==> src/rtl/id_hazard_ctrl.sv <==
// Decode-stage hazard controller: tracks in-flight destinations in EX/MEM/WB and
// derives stall, bubble and operand-forward selects for the instruction in ID.
module id_hazard_ctrl #(
  parameter bit FWD_EN = 1'b1,
  parameter int CNT_W  = 16
) (
  input  logic             clk,
  input  logic             rst,
  input  logic             id_valid,
  input  logic [4:0]       id_rs,
  input  logic [4:0]       id_rt,
  input  logic             id_uses_rt,
  input  logic             id_wreg,
  input  logic             id_m2reg,
  input  logic [4:0]       id_dest,
  input  logic             flush,
  output logic             stall,
  output logic             bubble,
  output logic [1:0]       fwd_a,
  output logic [1:0]       fwd_b,
  output logic [CNT_W-1:0] stall_cnt
);

  // Stage index: 0 = EX (youngest), 1 = MEM, 2 = WB
  localparam int NS = 3;

  logic [NS-1:0]      v_reg;
  logic [NS-1:0]      wreg_reg;
  logic [NS-1:0]      m2reg_reg;
  logic [NS-1:0][4:0] dest_reg;
  logic [CNT_W-1:0]   stall_cnt_reg;

  logic [NS-1:0] match_rs;
  logic [NS-1:0] match_rt;

  generate
    for (genvar gi = 0; gi < NS; gi++) begin : g_match
      logic writer;
      assign writer       = v_reg[gi] & wreg_reg[gi] & (dest_reg[gi] != 5'd0);
      assign match_rs[gi] = id_valid & writer & (id_rs == dest_reg[gi]);
      assign match_rt[gi] = id_valid & writer & id_uses_rt & (id_rt == dest_reg[gi]);
    end
  endgenerate

  // Youngest matching stage wins; a load still in EX has no result to forward yet.
  function automatic logic [1:0] fwd_sel(input logic [NS-1:0] m, input logic ex_load);
    if (m[0] && !ex_load) return 2'b01;
    else if (m[1])        return 2'b10;
    else if (m[2])        return 2'b11;
    else                  return 2'b00;
  endfunction

  always_comb begin
    stall = 1'b0;
    fwd_a = 2'b00;
    fwd_b = 2'b00;
    if (FWD_EN) begin
      stall = id_valid & ~flush & m2reg_reg[0] & (match_rs[0] | match_rt[0]);
      fwd_a = fwd_sel(match_rs, m2reg_reg[0]);
      fwd_b = fwd_sel(match_rt, m2reg_reg[0]);
    end else begin
      stall = id_valid & ~flush & (|(match_rs | match_rt));
    end
  end

  assign bubble    = stall | flush;
  assign stall_cnt = stall_cnt_reg;

  always_ff @(posedge clk or posedge rst) begin
    if (rst) begin
      v_reg         <= '0;
      wreg_reg      <= '0;
      m2reg_reg     <= '0;
      dest_reg      <= '0;
      stall_cnt_reg <= '0;
    end else begin
      v_reg     <= {v_reg[NS-2:0], id_valid & ~stall & ~flush};
      wreg_reg  <= {wreg_reg[NS-2:0], id_wreg};
      m2reg_reg <= {m2reg_reg[NS-2:0], id_m2reg};
      dest_reg  <= {dest_reg[NS-2:0], id_dest};
      if (stall && (stall_cnt_reg != {CNT_W{1'b1}}))
        stall_cnt_reg <= stall_cnt_reg + 1'b1;
    end
  end

endmodule
==> config.mk <==
export PLATFORM = asap7
export DESIGN_NAME = id_hazard_ctrl
export DESIGN_NICKNAME = d
export VERILOG_FILES = /design/src/rtl/id_hazard_ctrl.sv
export SDC_FILE = /design/constraint.sdc
export NUM_CORES = 1
export LEC_CHECK = 0
export ABC_AREA = 1
export BUFFER_PORTS_ARGS = -buffer_cell BUFx2_ASAP7_75t_R
export CAP_MARGIN = 10
export CORE_ASPECT_RATIO = 0.7
export CORE_MARGIN = 1
export CORE_UTILIZATION = 60
export CORNER = TC
export DETAILED_ROUTE_END_ITERATION = 16
export HOLD_SLACK_MARGIN = 5.0
export PLACE_DENSITY = 0.87
export SLEW_MARGIN = 20
export SYNTH_ARGS = -nofsm -noshare
export SYNTH_HDL_FRONTEND = slang
export SYNTH_SLANG_ARGS = --single-unit
==> constraint.sdc <==
# times in ps, capacitances in fF
create_clock -name clk -period 640 [get_ports clk]
set_clock_uncertainty 5 [all_clocks]
set_input_delay 128 -clock clk [delete_from_list [all_inputs] [get_ports clk]]
set_output_delay 128 -clock clk [all_outputs]
set_load 5 [all_outputs]
==> reports/results.ini <==
[run_status]
status = completed

[synthesis]
synth_compound_area_share_pct = 10.2
synth_top_cell_by_area = DFFASRHQNx1
synth_area_per_cell_um2 = 0.155
seq_area_frac_synth_pct = 34.2
ys_warn_count = 1
yosys.area_share.simple_pct = 33.0
synthDominantCellAreaShare_pct = 34.2
synth_comb_area_leader = simple AND/OR/NAND/NOR gates
syn_inst = 272
synth_area_um2 = 42.1
synth_seq_cells = 38
ys_types = 32
synth_area_leaders = DFFASRHQNx1 (34%), NAND3x2 (8.3%), XOR2x2 (8.0%)
synth-adder-area-share_pct = 0
synth_xor_area_share_pct = 13.0

[global_routing]
overflow = 0
grt_max_degree = 39
gr-usage-m3_pct = 15.6
grt.m2_usage_pct = 20.5
grt.total_usage_pct = 8.33
grt_use_m4_pct = 2.75
busiest_layer = M2
grt_pass1_wl_um = 1160
grt_pass1_vias = 2445

[clocking]
numCtsBuffers = 5
cts_tree = built
clkTransAtPathRegs_ps = 42
h-tree-depth = 2
clock-sinks = 38
cts.repair.resized = 0
clockBufferDepth = 2
cts_setup_buffers = 0
clock_latency_ps = 55
clock-root-buffer = BUFx2
ctsHoldBuffers = 0

[timing]
max_clock_freq_mhz = 1980
finalMaxSlewViolations = 0
tightest_slew_ps = 160
setup_viol = 0
slew_headroom_pct = 50.1
period_needed_ps = 506
rsz0062_at_grt = no
final-hold-violation-count = 0
fin_tns_setup_ps = 0
min_period_over_period_pct = 79.0

[final_layout]
n_fill_cell = 333
layout_common_cells = BUFx2 (48), DFFASRHQNx1 (38), TIEHIx1 (38), INVx1 (37), NOR2x1 (24)
area_growth_pct = 12.4
layout_commonest_cell = BUFx2
final_core_util_pct = 70.2
drive_above_1_share_pct = 37.0
nNetsFinal = 372
design_area_um2 = 47.4
antenna-diode-count = 0
largest_register_ffs = 16

[worst_setup_path]
crit_buf_inv = 3
crit_chain = XNOR2x1 > NOR2x2 > INVx2 > NOR3x1 > OAI21x1 > BUFx3 > NAND2x1 > BUFx2
cpPeakStageDelay_ps = 99
crit_required_ps = 507
crit_slowest_cell = DFFASRHQNx1
cp_top_family = flip-flops
cp-start-kind = register
crit_fanout = 17
r2r_slack_ps = 286
endpoint_kind = primary output
cp.arrival_ps = 373
worstSetupPathType = reg2out

[power]
vdd_drop_max_mv = 1.17
cellLeakagePower_uw = 0.0323
p_total_uw = 113
power_density_nw_per_um2 = 2380

[placement]
gp_congestion = 0.600
dp_hpwl_um = 577
portBuffers = 43
postPlaceCellArea_um2 = 46.8

[detailed_routing]
drtIter0Drc = 24
drcViolationCount = 0
dr.pass1.iters = 3
num_vias = 2524
routed_wl_um = 705
routed_via_density = 6.29
post_drt_wl_per_cell_um = 1.76
ant_nets = 0

[min_path]
hp-class = reg2reg

[die]
initial_core_util_pct = 62.5
die_width_um = 12.0
ios = 44
num_rows = 25
die-area_um2 = 108
die_h_um = 9.01
core_area_um2 = 67.4

[job]
drv_cap = 0

## final cells by class
type,count,area (µm²),share of cell area [%]
Clock buffer,5,0.365,0.769
Multi-Input combinational cell,175,23.7,50.0
Tie cell,38,1.66,3.51
Timing Repair Buffer,46,3.40,7.17
Sequential cell,38,14.4,30.4
Inverter,46,2.14,4.52
Tap cell,50,1.46,3.08
Clock inverter,3,0.248,0.523
## synth_stat cells
| master | number |
|---|---|
| AND2x2 | 5 |
| AND3x1 | 5 |
| AND4x1 | 1 |
| AO21x1 | 5 |
| AOI21x1 | 7 |
| AOI221x1 | 1 |
| AOI22x1 | 2 |
| BUFx12f | 2 |
| BUFx2 | 1 |
| BUFx3 | 1 |
| BUFx6f | 8 |
| DFFASRHQNx1 | 38 |
| INVx1 | 37 |
| INVx2 | 9 |
| NAND2x1 | 20 |
| NAND2x2 | 9 |
| NAND3x1 | 7 |
| NAND3x2 | 12 |
| NOR2x1 | 24 |
| NOR2x2 | 4 |
| NOR3x1 | 11 |
| NOR3x2 | 1 |
| OA21x2 | 2 |
| OA22x2 | 1 |
| OAI21x1 | 19 |
| OR3x1 | 1 |
| OR4x1 | 3 |
| OR5x1 | 1 |
| TIEHIx1 | 1 |
| XNOR2x1 | 1 |
| XNOR2x2 | 12 |
| XOR2x2 | 21 |
## power breakdown
group | total [µW] | leakage, µW | internal [µW] | switching (µW)
Clock | 36.2 | 0.000622 | 10.3 | 25.9
Combinational | 23.4 | 0.0255 | 10.9 | 12.5
Sequential | 52.9 | 0.00622 | 49.7 | 3.26
## worst paths after layout
kind | from | endpoint | cells past startpoint
setup / recovery | dest_reg[1]$_DFF_PP0_ | bubble | 8
hold / removal | v_reg[1]$_DFF_PP0_ | v_reg[2]$_DFF_PP0_ | 1
setup reg to reg | dest_reg[3]$_DFF_PP0_ | stall_cnt[13]$_DFFE_PP0P_ | 8
hold reg to reg | v_reg[1]$_DFF_PP0_ | v_reg[2]$_DFF_PP0_ | 1
max in group asynchronous | rst | stall_cnt[0]$_DFFE_PP0P_ | 3
min in group asynchronous | rst | wreg_reg[0]$_DFF_PP0_ | 3
## per-layer routing
layer  part of all wire (%)  routed length, µm  vias up
M3                       47                328      170
M6                        0                  0        0
M1                        -                  -      953
M5                      3.0                 21        0
M2                       39                273     1376
M4                       11                 81       25
M7                        0                  0        -
## cells by family after synthesis
family | count (synthesis)
buffers and inverters | 58
and+or+nand+nor | 104
AOI/OAI and AO/OA | 37
other | 1
xor gates and xnor gates | 34
DFF | 38
## per-stage QoR
step | setup slack (ps) | cells | hold WS, ps
CTS | 135 | 401 | 39.5
detailed placement | 151 | 393 | 45.4
global route | 120 | 401 | 42.2
finish | 134 | 401 | 38.8
global placement | 156 | 393 | 45.0
floorplan | 200 | 309 | 43.4
No activity file was read; power rests on OpenSTA's default activity.
